File: config.mk
export PLATFORM = ihp-sg13g2
export DESIGN_NAME = udp_pkt_reader
export DESIGN_NICKNAME = d
export VERILOG_FILES = /design/src/rtl/udp_pkt_reader.sv
export SDC_FILE = /design/constraint.sdc
export NUM_CORES = 1
export LEC_CHECK = 0
export BUFFER_PORTS_ARGS = -buffer_cell sg13g2_buf_2
export CAP_MARGIN = 20
export CORE_UTILIZATION = 53
export CTS_CLUSTER_SIZE = 8
export DETAILED_ROUTE_END_ITERATION = 16
export GPL_ROUTABILITY_DRIVEN = 0
export PLACE_DENSITY = 0.76
export RECOVER_POWER = 100
export SLEW_MARGIN = 20
export SYNTH_ARGS = -nofsm -noshare
export SYNTH_HDL_FRONTEND = slang
export SYNTH_SLANG_ARGS = --single-unit
File: constraint.sdc
create_clock -name clk -period 2.3 [get_ports clk]
set_clock_uncertainty 0.15 [all_clocks]
set_input_delay 0 -clock clk [delete_from_list [all_inputs] [get_ports clk]]
set_output_delay 0 -clock clk [all_outputs]
set_load 0.005 [all_outputs]
File: src/rtl/udp_pkt_reader.sv
// Reads one completed half of the ping-pong channel buffer per main-sync falling edge
// and streams it as a framed packet (2 header words + WORDS data words) over valid/ready.
module udp_pkt_reader #(
    parameter int unsigned WORDS = 128,
    parameter logic [15:0] MAGIC = 16'hA55A
) (
    input  logic        clk,
    input  logic        rst,
    input  logic        i_msync_n,
    output logic [9:0]  o_rd_addr,
    input  logic [31:0] i_rd_data,
    output logic [31:0] o_data,
    output logic        o_valid,
    input  logic        i_ready,
    output logic        o_sop,
    output logic        o_eop,
    output logic        o_busy,
    output logic        o_ovr
);

    localparam int unsigned AW = 10;
    localparam int unsigned DW = 32;
    localparam int unsigned CW = 11;
    localparam logic [AW-1:0] LAST_ADDR = AW'(WORDS - 1);
    localparam logic [CW-1:0] N_WORDS   = CW'(WORDS);
    localparam logic [CW-1:0] LAST_IDX  = CW'(WORDS - 1);
    localparam logic [15:0]   WORDS_HDR = 16'(WORDS);

    typedef enum logic [1:0] {S_IDLE, S_HDR0, S_HDR1, S_DATA} state_t;

    state_t          r_state, w_state_nxt;
    logic            r_prev_msync;
    logic            r_armed, w_armed_nxt;
    logic            r_busy, w_busy_nxt;
    logic            r_ovr, w_ovr_nxt;
    logic [15:0]     r_seq, w_seq_nxt;
    logic [7:0]      r_ovr_cnt, w_ovr_cnt_nxt;
    logic [AW-1:0]   r_rd_addr, w_rd_addr_nxt;
    logic [CW-1:0]   r_rd_cnt, w_rd_cnt_nxt;
    logic [CW-1:0]   r_ld_cnt, w_ld_cnt_nxt;
    logic            r_inflight, w_inflight_nxt;
    logic [DW-1:0]   r_fifo [2];
    logic            r_wr_ptr, w_wr_ptr_nxt;
    logic            r_rd_ptr, w_rd_ptr_nxt;
    logic [1:0]      r_occ, w_occ_nxt;
    logic            r_valid, w_valid_nxt;
    logic [DW-1:0]   r_data, w_data_nxt;
    logic            r_sop, w_sop_nxt;
    logic            r_eop, w_eop_nxt;

    logic            w_msync;
    logic            w_accept;
    logic            w_can_load;
    logic            w_have_word;
    logic [DW-1:0]   w_head;
    logic            w_issue;
    logic            w_load;
    logic            w_push;
    logic            w_pop;

    assign w_msync     = r_prev_msync & ~i_msync_n;
    assign w_accept    = r_valid & i_ready;
    assign w_can_load  = ~r_valid | i_ready;
    assign w_have_word = (r_occ != 2'd0) | r_inflight;
    // Skid FIFO head, or the read return itself when the FIFO is empty.
    assign w_head      = (r_occ != 2'd0) ? r_fifo[r_rd_ptr] : i_rd_data;

    always_comb begin
        w_state_nxt    = r_state;
        w_armed_nxt    = r_armed;
        w_busy_nxt     = r_busy;
        w_ovr_nxt      = 1'b0;
        w_seq_nxt      = r_seq;
        w_ovr_cnt_nxt  = r_ovr_cnt;
        w_rd_addr_nxt  = r_rd_addr;
        w_rd_cnt_nxt   = r_rd_cnt;
        w_ld_cnt_nxt   = r_ld_cnt;
        w_inflight_nxt = 1'b0;
        w_wr_ptr_nxt   = r_wr_ptr;
        w_rd_ptr_nxt   = r_rd_ptr;
        w_occ_nxt      = r_occ;
        w_valid_nxt    = r_valid;
        w_data_nxt     = r_data;
        w_sop_nxt      = r_sop;
        w_eop_nxt      = r_eop;
        w_issue        = 1'b0;
        w_load         = 1'b0;
        w_push         = 1'b0;
        w_pop          = 1'b0;

        if (w_msync) begin
            if (r_busy) begin
                w_ovr_nxt = 1'b1;
                if (r_ovr_cnt != 8'hFF) w_ovr_cnt_nxt = r_ovr_cnt + 8'd1;
            end else if (!r_armed) begin
                w_armed_nxt = 1'b1;
            end
        end

        // Reads start while header 0 is shown so word 0 is ready right behind header 1.
        if (r_state != S_IDLE && r_rd_cnt < N_WORDS && (r_occ + 2'(r_inflight)) < 2'd2)
            w_issue = 1'b1;
        if (w_issue) begin
            w_rd_cnt_nxt = r_rd_cnt + CW'(1);
            if (r_rd_addr != LAST_ADDR) w_rd_addr_nxt = r_rd_addr + AW'(1);
        end
        w_inflight_nxt = w_issue;

        case (r_state)
            S_IDLE: begin
                if (w_msync && r_armed && !r_busy) begin
                    w_state_nxt   = S_HDR0;
                    w_busy_nxt    = 1'b1;
                    w_valid_nxt   = 1'b1;
                    w_data_nxt    = {MAGIC, r_seq};
                    w_sop_nxt     = 1'b1;
                    w_eop_nxt     = 1'b0;
                    w_rd_addr_nxt = '0;
                    w_rd_cnt_nxt  = '0;
                    w_ld_cnt_nxt  = '0;
                end
            end
            S_HDR0: begin
                if (w_accept) begin
                    w_state_nxt = S_HDR1;
                    w_data_nxt  = {r_ovr_cnt, 8'h00, WORDS_HDR};
                    w_sop_nxt   = 1'b0;
                end
            end
            S_HDR1: begin
                if (w_accept) begin
                    w_state_nxt = S_DATA;
                    w_load      = w_have_word;
                    if (!w_have_word) w_valid_nxt = 1'b0;
                end
            end
            S_DATA: begin
                if (w_accept && r_eop) begin
                    w_state_nxt = S_IDLE;
                    w_valid_nxt = 1'b0;
                    w_eop_nxt   = 1'b0;
                    w_busy_nxt  = 1'b0;
                    w_seq_nxt   = r_seq + 16'd1;
                end else if (w_can_load) begin
                    w_load = w_have_word;
                    if (!w_have_word) w_valid_nxt = 1'b0;
                end
            end
            default: w_state_nxt = S_IDLE;
        endcase

        if (w_load) begin
            w_valid_nxt  = 1'b1;
            w_data_nxt   = w_head;
            w_sop_nxt    = 1'b0;
            w_eop_nxt    = (r_ld_cnt == LAST_IDX);
            w_ld_cnt_nxt = r_ld_cnt + CW'(1);
            w_pop        = (r_occ != 2'd0);
        end

        w_push = r_inflight & ~(w_load & (r_occ == 2'd0));
        if (w_push) w_wr_ptr_nxt = ~r_wr_ptr;
        if (w_pop)  w_rd_ptr_nxt = ~r_rd_ptr;
        w_occ_nxt = r_occ + 2'(w_push) - 2'(w_pop);
    end

    always_ff @(posedge clk or posedge rst) begin
        if (rst) begin
            r_state      <= S_IDLE;
            r_prev_msync <= 1'b1;
            r_armed      <= 1'b0;
            r_busy       <= 1'b0;
            r_ovr        <= 1'b0;
            r_seq        <= '0;
            r_ovr_cnt    <= '0;
            r_rd_addr    <= '0;
            r_rd_cnt     <= '0;
            r_ld_cnt     <= '0;
            r_inflight   <= 1'b0;
            r_wr_ptr     <= 1'b0;
            r_rd_ptr     <= 1'b0;
            r_occ        <= '0;
            r_valid      <= 1'b0;
            r_data       <= '0;
            r_sop        <= 1'b0;
            r_eop        <= 1'b0;
        end else begin
            r_state      <= w_state_nxt;
            r_prev_msync <= i_msync_n;
            r_armed      <= w_armed_nxt;
            r_busy       <= w_busy_nxt;
            r_ovr        <= w_ovr_nxt;
            r_seq        <= w_seq_nxt;
            r_ovr_cnt    <= w_ovr_cnt_nxt;
            r_rd_addr    <= w_rd_addr_nxt;
            r_rd_cnt     <= w_rd_cnt_nxt;
            r_ld_cnt     <= w_ld_cnt_nxt;
            r_inflight   <= w_inflight_nxt;
            r_wr_ptr     <= w_wr_ptr_nxt;
            r_rd_ptr     <= w_rd_ptr_nxt;
            r_occ        <= w_occ_nxt;
            r_valid      <= w_valid_nxt;
            r_data       <= w_data_nxt;
            r_sop        <= w_sop_nxt;
            r_eop        <= w_eop_nxt;
        end
    end

    // Skid storage carries no control meaning, so it needs no reset.
    always_ff @(posedge clk) begin
        if (w_push) r_fifo[r_wr_ptr] <= i_rd_data;
    end

    assign o_rd_addr = r_rd_addr;
    assign o_data    = r_data;
    assign o_valid   = r_valid;
    assign o_sop     = r_sop;
    assign o_eop     = r_eop;
    assign o_busy    = r_busy;
    assign o_ovr     = r_ovr;

endmodule

==> impl_results.md, run 1 <==
- Post-route setup TNS: 0 ns
- Combinational share of power: approximately 27%
- Remaining design rule violation count: 0
- Dominant register cell in the synthesized netlist: dfrbpq_1
- Clock network latency to the later pin of the worst-skew pair: 0.37 ns
- Crit Path Max Fanout: 8
- Post-synthesis sequential element count: 166
- Cell-internal power: 9.16 mW
- Total congestion overflow: 0
- PD cells: 679 mW/mm^2
- Max Freq: between 0.5 and 0.6 GHz
- Initial DRC count: about 260
- Core region area: 0.0270 sq mm
- Worst-case clock buffer depth: 3
- Count of warnings emitted by yosys: 1
- Worst hold slack: 0.0502 ns
- Die Outline Area: 0.0406 sq mm
- H-tree lvl count: 5
- Number of global-route vias before repair: 6,388
- Critical path endpoint category: flop
- Violations in the final reports: fanout limit
- Number of I/O pins: 83
- Combined global-route utilization of all metal layers: 8.76%
- Fraction of the core area covered by cells at the end of the flow: 66.1%
- Outcome: complete, but fails checks
- Pins over their fanout limit: 1
- Via density per instance: 5.93
- Routed Antenna Nets: 0
- DP Wirelength: around 19,000 microns
- Share of final-layout standard cells stronger than drive strength 1: 8.46%
- Pin count of the biggest net entering global routing: 17
- Area Overhead vs Synth: 21.5%
- Unrepaired setup endpoints after global routing: false
- Post-synthesis sequential area ratio: approximately 55%
- Clock tree from TritonCTS: built
- Leakage power total: between 600 and 700 nW
- Fin. Hold Viols: 0
- Tapcells: 0
- Sw Share: 24.5%
- Worst Max-Slew Pin Slew: 0.612 ns
- Time the worst path needs with I/O delays and setup: 1.94 ns
- Number of optimization iterations in the first detailed-route pass: 4
- Mapped Avg Cell Area: between 15 and 20 sq um
- Critical Setup Path Class: flop to flop
- Net count of the finished layout: 1,037
- Number of diodes added for antenna fixing: 0
- Row count: between 40 and 50
- Buffers on Ports: 82
- Total standard cell area after synthesis: 0.0147 sq mm
- P_sw: 2.97 mW
- Clock input transition at the sequential cells of the worst setup and hold paths: 0.03 ns
- Startpoint Class: flop
- Global-route wire length before repair: 41,200 microns
- Routed via count: 5,955
- Cells resized by post-CTS repair: 0
- Maximum Capacitance Violations: 0
- Initial core utilization: 54.4%
- Initial antenna violation count: 0
- Max-slew headroom at the worst pin: 75.6%
- Die width: 202 microns
- DR WL/cell: 25.8 microns
- Fin. max-slew vios: 0
- Routed WL: 25,900 microns
- Fraction of power consumed by the clock network: 24.8%
- Y dimension of the die: approximately 200 microns
- Total clock buffers created by CTS: 49
- Clock sink count: roughly 170
- Largest voltage drop on the vdd net: between 10 and 15 mV
- Reg power frac: 48.1%
- Final period util: 84.2%
- CTS root buffer: buf_8
- Worst min-delay path class: input pin to flop
- Worst path required time: 2.40 ns
- Critical path data arrival time: 2.04 ns
- Number of distinct library cell variants in the gate-level netlist after synthesis: 34
- Synthesized instance count: 750
- Total setup violations reported at the end of the flow: 0
## layout by cell type (no fill, tap or decap), types with 4 or more instances in the layout
| master | n |
|---|---|
| nand2_1 | 52 |
| a22oi_1 | 6 |
| a21oi_1 | 15 |
| inv_1 | 42 |
| a221oi_1 | 7 |
| mux2_1 | 103 |
| tiehi | 64 |
| nand3_1 | 47 |
| buf_8 | 33 |
| buf_16 | 16 |
| xor2_1 | 11 |
| a21o_1 | 33 |
| dfrbpq_1 | 166 |
| and4_1 | 7 |
| nor2_1 | 29 |
| and2_1 | 9 |
| dlygate4sd3_1 | 36 |
| and3_1 | 4 |
| xnor2_1 | 22 |
| buf_1 | 121 |
| buf_2 | 35 |
| nand2b_1 | 31 |
| nor2b_1 | 5 |
| nor3_1 | 17 |
| o21ai_1 | 53 |
| nand4_1 | 30 |
## path summary, 6_finish.rpt
check                      slack [ns]  cells past startpoint       endpoint           from
hold / removal                   0.05                      3  r_fifo[0][22]  i_rd_data[22]
max in group asynchronous        1.01                      6   o_rd_addr[9]            rst
setup reg to reg                 0.36                      8     o_data[16]     r_state[0]
min in group asynchronous        0.25                      3       r_seq[7]            rst
hold reg to reg                  0.13                      1    r_rd_cnt[8]    r_rd_cnt[8]
setup / recovery                 0.36                      8     o_data[16]     r_state[0]
## synth_stat cells (11+ instances only)
library cell	count	area (sq um)
nand2_1	51	370
buf_4	14	203
nand2b_1	31	281
buf_2	11	99.8
a21o_1	33	419
o21ai_1	53	481
nor3_1	16	145
inv_1	36	196
dfrbpq_1	166	8130
xnor2_1	22	319
buf_1	26	189
nor2_1	29	210
xor2_1	11	160
mux2_1	103	1870
nand3_1	47	426
a21oi_1	15	136
nand4_1	30	327
## flip-flops by register name, summed over array words and instances (netlist names), 2 cells and up
| signal | flops |
|---|---|
| r_ovr_cnt | 8 |
| r_rd_cnt | 11 |
| r_occ | 2 |
| r_state | 2 |
| r_ld_cnt | 11 |
| r_fifo | 64 |
| o_rd_addr | 10 |
| r_seq | 16 |
| o_data | 32 |
## cell families (layout without fill, tap and decap cells)
kind of cell	Yosys count	after routing	share of synthesized area (%)
xor gates and xnor gates	33	33	3.26
and+or+nand+nor	242	242	15.1
buffers and inverters	91	283	5.32
AOI/OAI and AO/OA	114	114	8.19
DFF	166	166	55.3
other	1	64	0.0494
muxes	103	103	12.7
## repair_timing
item,CTS,global route
setup buffers,0,0
hold buffers,36,0
endpoints found under the hold margin,120,0
endpoints found under the setup margin,0,0
## critical path: stages (launching register included)
cell and delay [ns]:
dfrbpq_1 0.19, buf_1 0.12, and2_1 0.11, o21ai_1 0.19, nand2_1 0.24, o21ai_1 0.27
buf_1 0.31, buf_1 0.17, o21ai_1 0.07
## routing by layer
| metal | share of wire, % | routed length (microns) | GRT usage, % | vias up |
|---|---|---|---|---|
| Metal1 | - | - | - | 3189 |
| Metal2 | 53 | 13800 | 21.7 | 2660 |
| Metal3 | 44 | 11400 | 13.8 | 106 |
| Metal4 | 2.9 | 755 | 0.397 | 0 |
| Metal5 | 0 | 0 | 0 | - |
## power groups by stage
| stage | logic, mW | clock network [mW] | registers (mW) |
|---|---|---|---|
| finish | 3.29 | 3.00 | 5.84 |
| detailed placement | 3.31 | 0 | 5.88 |
| global route | 3.64 | 3.16 | 5.93 |
| CTS | 3.37 | 3.03 | 5.85 |
| floorplan | 2.66 | 0 | 5.72 |
| global placement | 3.24 | 0 | 5.85 |
## final cells by class
type                    count  area (sq um)
multi-input cells         492          5740
clock buffers              49          1500
repair buffers            192          1780
clock inverters             6          32.7
inverters                  36           196
flip-flops and latches    166          8130
tie cells                  64           464
fillers                  1277          9140
## through the flow
step	power [mW]	worst slack (ns)	cells	area, sq um
5_1_grt	12.7	0.158	1005	17900
3_3_place_gp	9.09	0.501	914	15900
3_5_place_dp	9.18	0.428	914	15900
6_report	12.1	0.363	1005	17900
2_1_floorplan	8.38	0.187	813	15200
4_1_cts	12.2	0.432	1005	18000
No activity file was read; power rests on OpenSTA's default activity.
==> run 2: changes to the inputs <==
CORE_UTILIZATION = 59   (was 53)
PLACE_DENSITY = 0.8   (was 0.76)
clock period = 1.9 ns   (was 2.3 ns; I/O delays follow)
==> impl_results.md, run 2 (synthesis gave the netlist of run 1 again) <==
- Hold Buf Count CTS: 36 (unchanged)
- Routed via count: 6,326 (was 5,955)
- Worst Max-Slew Pin Slew: 0.365 ns (was 0.612 ns)
- PD cells: 824 mW/mm^2 (was 679 mW/mm^2)
- WHS Path Cells: 3 (unchanged)
- Final period util: 92.4% (was 84.2%)
- Internal reg-to-reg setup slack: 0.14 ns (was 0.36 ns)
- Pin count of the biggest net entering global routing: 17 (unchanged)
- Register bank with the most flops: r_fifo (unchanged)
- Fraction of the core area covered by cells at the end of the flow: 73.7% (was 66.1%)
- Outcome: complete, but fails checks (unchanged)
- Net count of the finished layout: 1,049 (was 1,037)
- Remaining design rule violation count: 0 (unchanged)
- Clock tree from TritonCTS: built (unchanged)
- Share of final-layout standard cells stronger than drive strength 1: 8.65% (was 8.46%)
- Initial core utilization: 60.2% (was 54.4%)
- Unrepaired setup endpoints after global routing: false (unchanged)
- Kind of cell adding the most delay to the critical path: buffers and inverters (unchanged)
- Startpoint Class: flop (unchanged)
- Global-route wire length before repair: 43,600 microns (was 41,200 microns)
- Initial antenna violation count: 0 (unchanged)
- Worst path required time: 2.00 ns (was 2.40 ns)
- Core region area: 0.0244 sq mm (was 0.0270 sq mm)
- Via density per instance: 6.22 (was 5.93)
- Total chip power: 14.8 mW (was 12.1 mW)
- Post-route setup TNS: 0 ns (unchanged)
- DR WL/cell: 26.8 microns (was 25.8 microns)
- Initial DRC count: 419 (was 264)
- DP Wirelength: 20,000 microns (was 19,100 microns)
- Max-slew headroom at the worst pin: 85.4% (was 75.6%)
- Die width: 193 microns (was 202 microns)
- Crit Path Max Fanout: 8 (unchanged)
- Global-route layer with the greatest usage: Metal2 (unchanged)
- Area Overhead vs Synth: 22.3% (was 21.5%)
- Routed Antenna Nets: 0 (unchanged)
- Cell with the largest stage delay on the worst path: buf_1 (unchanged)
- Grt Metal3 use: 14.5% (was 13.8%)
- Fin. Hold Viols: 0 (unchanged)
- Y dimension of the die: 193 microns (was 202 microns)
- Buffers on Ports: 82 (unchanged)
- Leakage power total: 542 nW (was 696 nW)
- Cell occurring most often along the worst timing path: buf_1
- Worst hold slack: 0.0545 ns (was 0.0502 ns)
- Fillcell total: 1,022 (was 1,277)
- Pins over their fanout limit: 1 (unchanged)
- Total setup violations reported at the end of the flow: 0 (unchanged)
- Row count: 41 (was 43)
- Post-CTS Setup Repair Bufs: 0 (unchanged)
- Number of diodes added for antenna fixing: 0 (unchanged)
- Number of global-route vias before repair: 6,505 (was 6,388)
- Worst r2r path cells: 8 (unchanged)
- Count of placed standard cells including taps: 926 (was 914)
- Violations in the final reports: fanout limit (unchanged)
- Series of cell instances along the critical path: buf_1, nand2_1, a22oi_1, nor4_2, nor3_1, buf_1, buf_1, mux2_1 (was buf_1, and2_1, o21ai_1, nand2_1, o21ai_1, buf_1, buf_1, o21ai_1)
- Worst-case clock buffer depth: 3 (unchanged)
- Clock input transition at the sequential cells of the worst setup and hold paths: 0.03 ns (about the same)
- Number of buffer and inverter instances along the worst setup path: 3 (unchanged)
- Metal2 layer usage reported by global route: 26.6% (was 21.7%)
- Die Outline Area: 0.0372 sq mm (was 0.0406 sq mm)
- Tapcells: 0 (unchanged)
- Time the worst path needs with I/O delays and setup: 1.76 ns (was 1.94 ns)
- CTS root buffer: buf_8 (unchanged)
- Global-route Metal4 utilization: 0.288% (was 0.397%)
- Critical path endpoint category: flop (unchanged)
- Maximum Capacitance Violations: 0 (unchanged)
- Worst Hold Endpoint: r_fifo[0][13] (was r_fifo[0][22])
- Worst min-delay path class: input pin to flop (unchanged)
- Number of I/O pins: 83 (unchanged)
- Endpoint of the most critical register-to-register path: r_fifo[0][12] (was o_data[16])
- Critical path data arrival time: 1.86 ns (was 2.04 ns)
- Critical Setup Path Class: flop to flop (unchanged)
- Fin. max-slew vios: 0 (unchanged)
- Clock network latency to the later pin of the worst-skew pair: 0.38 ns (was 0.37 ns)
- Clock sink count: 166 (unchanged)
- H-tree lvl count: 5 (unchanged)
- Number of optimization iterations in the first detailed-route pass: 5 (was 4)
- Number of flip-flops under the largest register name: 64 (unchanged)
- Total clock buffers created by CTS: 49 (unchanged)
- Cells resized by post-CTS repair: 0 (unchanged)
- Delay of the slowest cell on the worst path: 0.27 ns (was 0.31 ns)
- Most frequent cells in the layout: dfrbpq_1 (166), buf_1 (131), mux2_1 (103) (was dfrbpq_1 (166), buf_1 (121), mux2_1 (103))
- Routed WL: 27,300 microns (was 25,900 microns)
- Largest voltage drop on the vdd net: 31.3 mV (was 14.9 mV)
- Total congestion overflow: 0 (unchanged)
- Count of placed standard cells in the final layout, fillers left out: 1,017 (was 1,005)
- Beginning of the worst register-to-register path: r_state[0] (unchanged)
- Max Freq: 0.570 GHz (was 0.516 GHz)
- Combined global-route utilization of all metal layers: 10.0% (was 8.76%)
- Min-Delay Startpoint: i_rd_data[13] (was i_rd_data[22])
- Commonest non-fill, non-tap cell in the layout: dfrbpq_1 (unchanged)
## run 2: cell types whose count changed in the layout (fill, tap and decap cells not counted)
cell,before,now
buf_2,35,36
buf_1,121,131
nor2_2,1,0
nor4_2,0,2
nor2_1,29,30
buf_8,33,34
nor4_1,3,1
## run 2: final cells by class
| cell class | instances | area, sq um | area share [%] |
|---|---|---|---|
| Multi-Input combinational cell | 492 | 5760 | 32.0 |
| Inverter | 36 | 196 | 1.09 |
| Clock inverter | 6 | 32.7 | 0.182 |
| Clock buffer | 49 | 1500 | 8.37 |
| Sequential cell | 166 | 8130 | 45.2 |
| Timing Repair Buffer | 204 | 1890 | 10.5 |
| Tie cell | 64 | 464 | 2.58 |
## run 2: worst max path at each step
stage | cells past startpoint | slack (ns) | startpoint | to
final | 8 | 0.14 | r_state[0] | r_fifo[0][12]
after CTS | 6 | 0.18 | r_inflight | r_fifo[1][23]
after detailed placement | 6 | 0.20 | r_inflight | r_fifo[1][23]
after floorplan | 7 | 0.51 | o_valid | r_fifo[1][10]
after global routing | 8 | 0.04 | r_state[0] | r_fifo[0][12]
after global placement | 8 | 0.31 | r_state[0] | r_fifo[0][29]
## run 2: worst register-to-register path, stage by stage (launching register included)
cell and delay (ns):
dfrbpq_1 0.17, buf_1 0.15, nand2_1 0.10, a22oi_1 0.12, nor4_2 0.08, nor3_1 0.15
buf_1 0.23, buf_1 0.27, mux2_1 0.22
## run 2: where the power goes
part / internal [mW] / switching, mW
clock network: 2.50 / 1.13
registers: 6.52 / 0.558
logic: 2.12 / 1.98
## run 2: stage by stage
stage | setup slack (ns) | cell area (sq um)
3_3_place_gp | 0.311 | 16000
2_1_floorplan | 0.508 | 15200
5_1_grt | 0.0381 | 18000
6_report | 0.145 | 18000
3_5_place_dp | 0.198 | 16000
4_1_cts | 0.185 | 18100
## run 2: routing by layer
metal / wire (microns) / vias up
Metal5: 4 / -
Metal4: 1190 / 2
Metal3: 11000 / 194
Metal2: 15100 / 2906
Metal1: - / 3224
==> run 3: changes to the inputs <==
PLACE_DENSITY = 0.82   (was 0.8)
clock period = 1.7 ns   (was 1.9 ns; I/O delays follow)
==> impl_results.md, run 3 (synthesis gave the netlist of run 1 again) <==
- Outcome: complete, but fails checks (unchanged)
- Violations in the final reports: fanout limit (unchanged)
- Worst r2r path cells: 9 (was 8)
- Setup slack after placement: 0.0643 ns (was 0.198 ns)
- Pins over their fanout limit: 1 (unchanged)
- Number of optimization iterations in the first detailed-route pass: 5 (unchanged)
- Fin. max-slew vios: 0 (unchanged)
- Critical path endpoint category: flop (unchanged)
- Routed Antenna Nets: 0 (unchanged)
- Core region area: 0.0244 sq mm (unchanged)
- Die Outline Area: 0.0372 sq mm (unchanged)
- Net count of the finished layout: 1,058 (was 1,049)
- Worst min-delay path class: input pin to flop (unchanged)
- Total setup violations reported at the end of the flow: 0 (unchanged)
- Endpoint of the most critical register-to-register path: o_data[5] (was r_fifo[0][12])
- Cell occurring most often along the worst timing path: buf_1 (unchanged)
- Time the worst path needs with I/O delays and setup: 1.63 ns (was 1.76 ns)
- CTS root buffer: buf_8 (unchanged)
- Via density per instance: 6.30 (was 6.22)
- Startpoint Class: flop (unchanged)
- Row count: 41 (unchanged)
- Cell with the largest stage delay on the worst path: dfrbpq_1 (was buf_1)
- Max-slew headroom at the worst pin: 85.8% (was 85.4%)
- Number of diodes added for antenna fixing: 0 (unchanged)
- Critical path data arrival time: 1.73 ns (was 1.86 ns)
- Largest voltage drop on the vdd net: 15.1 mV (was 31.3 mV)
- Initial DRC count: 494 (was 419)
- Pin count of the biggest net entering global routing: 17 (unchanged)
- Fin. Hold Viols: 0 (unchanged)
- Post-route setup TNS: 0 ns (unchanged)
- Number of I/O pins: 83 (unchanged)
- H-tree lvl count: 5 (unchanged)
- PD cells: 930 mW/mm^2 (was 824 mW/mm^2)
- Share of final-layout standard cells stronger than drive strength 1: 10.6% (was 8.65%)
- Internal reg-to-reg setup slack: 0.07 ns (was 0.14 ns)
- Die width: 193 microns (unchanged)
- Routed WL: 28,700 microns (was 27,300 microns)
- Leakage power total: 534 nW (was 542 nW)
- Area Overhead vs Synth: 23.2% (was 22.3%)
- Initial antenna violation count: 0 (unchanged)
- Remaining design rule violation count: 0 (unchanged)
- Max Freq: 0.613 GHz (was 0.570 GHz)
- Register bank with the most flops: r_fifo (unchanged)
- Worst-case clock buffer depth: 3 (unchanged)
- Clock sink count: 166 (unchanged)
- Clock network latency to the later pin of the worst-skew pair: 0.37 ns (was 0.38 ns)
- Total clock buffers created by CTS: 49 (unchanged)
- Beginning of the critical path: r_state[0] (unchanged)
- Number of flip-flops under the largest register name: 64 (unchanged)
- Unrepaired setup endpoints after global routing: false (unchanged)
- Worst path required time: 1.80 ns (was 2.00 ns)
- Y dimension of the die: 193 microns (unchanged)
- Crit Path Max Fanout: 8 (unchanged)
- Capturing instance or port of the critical path: o_data[5] (was r_fifo[0][12])
- Initial core utilization: 60.2% (unchanged)
- Final setup margin: 0.0683 ns (was 0.145 ns)
- Buffers on Ports: 82 (unchanged)
- Number of global-route vias before repair: 6,684 (was 6,505)
- Clock tree from TritonCTS: built (unchanged)
- Delay of the slowest cell on the worst path: 0.23 ns (was 0.27 ns)
- Global-route wire length before repair: 45,800 microns (was 43,600 microns)
- Most frequent cells in the layout: dfrbpq_1 (165), buf_1 (123), mux2_1 (103) (was dfrbpq_1 (166), buf_1 (131), mux2_1 (103))
- DP Wirelength: 20,700 microns (was 20,000 microns)
- DR WL/cell: 27.9 microns (was 26.8 microns)
- Routed via count: 6,464 (was 6,326)
- Total congestion overflow: 0 (unchanged)
- Worst Max-Slew Pin Slew: 0.356 ns (was 0.365 ns)
- Beginning of the worst register-to-register path: r_state[0] (unchanged)
- Clock input transition at the sequential cells of the worst setup and hold paths: 0.03 ns (about the same)
- Combined global-route utilization of all metal layers: 10.6% (was 10.0%)
- Final period util: 96.0% (was 92.4%)
- Series of cell instances along the critical path: buf_1, nand2b_1, o21ai_1, buf_1, buf_2, buf_1, nand4_1, o21ai_1, mux2_1 (was buf_1, nand2_1, a22oi_1, nor4_2, nor3_1, buf_1, buf_1, mux2_1)
- Maximum Capacitance Violations: 0 (unchanged)
- Tapcells: 0 (unchanged)
- Critical Setup Path Class: flop to flop (unchanged)
- Commonest non-fill, non-tap cell in the layout: dfrbpq_1 (unchanged)
run 3: changes by cell type in the layout (fill, tap and decap cells not counted), sizes merged:
cell  before  now
buf      217  226
run 3: worst max-delay path, delay by kind of cell, from the launching register on:
family | cells | cell delay [ns]
buf+inv | 4 | 0.61
compound gates | 2 | 0.17
simple gates | 2 | 0.24
flops | 1 | 0.23
mux | 1 | 0.12
run 3: worst min-delay path by stage:
stage,from,to,cells past startpoint
after global routing,i_rd_data[3],r_fifo[0][3],3
after global placement,i_msync_n,r_prev_msync,2
final,i_rd_data[5],r_fifo[0][5],3
after floorplan,i_msync_n,r_prev_msync,1
after CTS,i_rd_data[5],r_fifo[0][5],3
after detailed placement,i_msync_n,r_prev_msync,2
run 3: per-layer routing:
| layer | track usage, % | wire length [microns] | share of wire, % |
|---|---|---|---|
| Metal2 | 28.1 | 15700 | 55 |
| Metal3 | 15.0 | 11300 | 40 |
| Metal4 | 0.755 | 1580 | 5.5 |
| Metal5 | 0 | 12 | 0.042 |
run 3: layout make-up:
cell class | instances | area, sq um
flip-flops and latches | 166 | 8130
fillers | 1010 | 6300
multi-input cells | 492 | 5770
repair buffers | 213 | 2000
clock buffers | 49 | 1500
tie cells | 64 | 464
inverters | 36 | 196
clock inverters | 6 | 32.7
run 3: repair_timing:
item                                    4_1_cts  5_1_grt
endpoints found under the hold margin       133        0
resized for setup                             0        7
endpoints found under the setup margin        0       54
setup buffers                                 0        7
hold buffers                                 36        0
run 3: power breakdown:
group          internal [mW]  switching [mW]  total, mW
combinational           2.46            2.34       4.80
clock                   2.80            1.29       4.09
sequential              7.29           0.662       7.95
run 3: metrics by stage:
step / std cells / instance area [sq um] / power, mW / utilization (%) / hold WS, ns
global placement: 928 / 16000 / 12.4 / 65.6 / -0.0220
CTS: 1019 / 18100 / 16.8 / 74.3 / 0.0311
global route: 1026 / 18100 / 17.6 / 74.2 / 0.0362
finish: 1026 / 18100 / 16.8 / 74.2 / 0.0563
detailed placement: 928 / 16000 / 12.6 / 65.6 / -0.0108
floorplan: 813 / 15200 / 11.3 / - / -0.0992
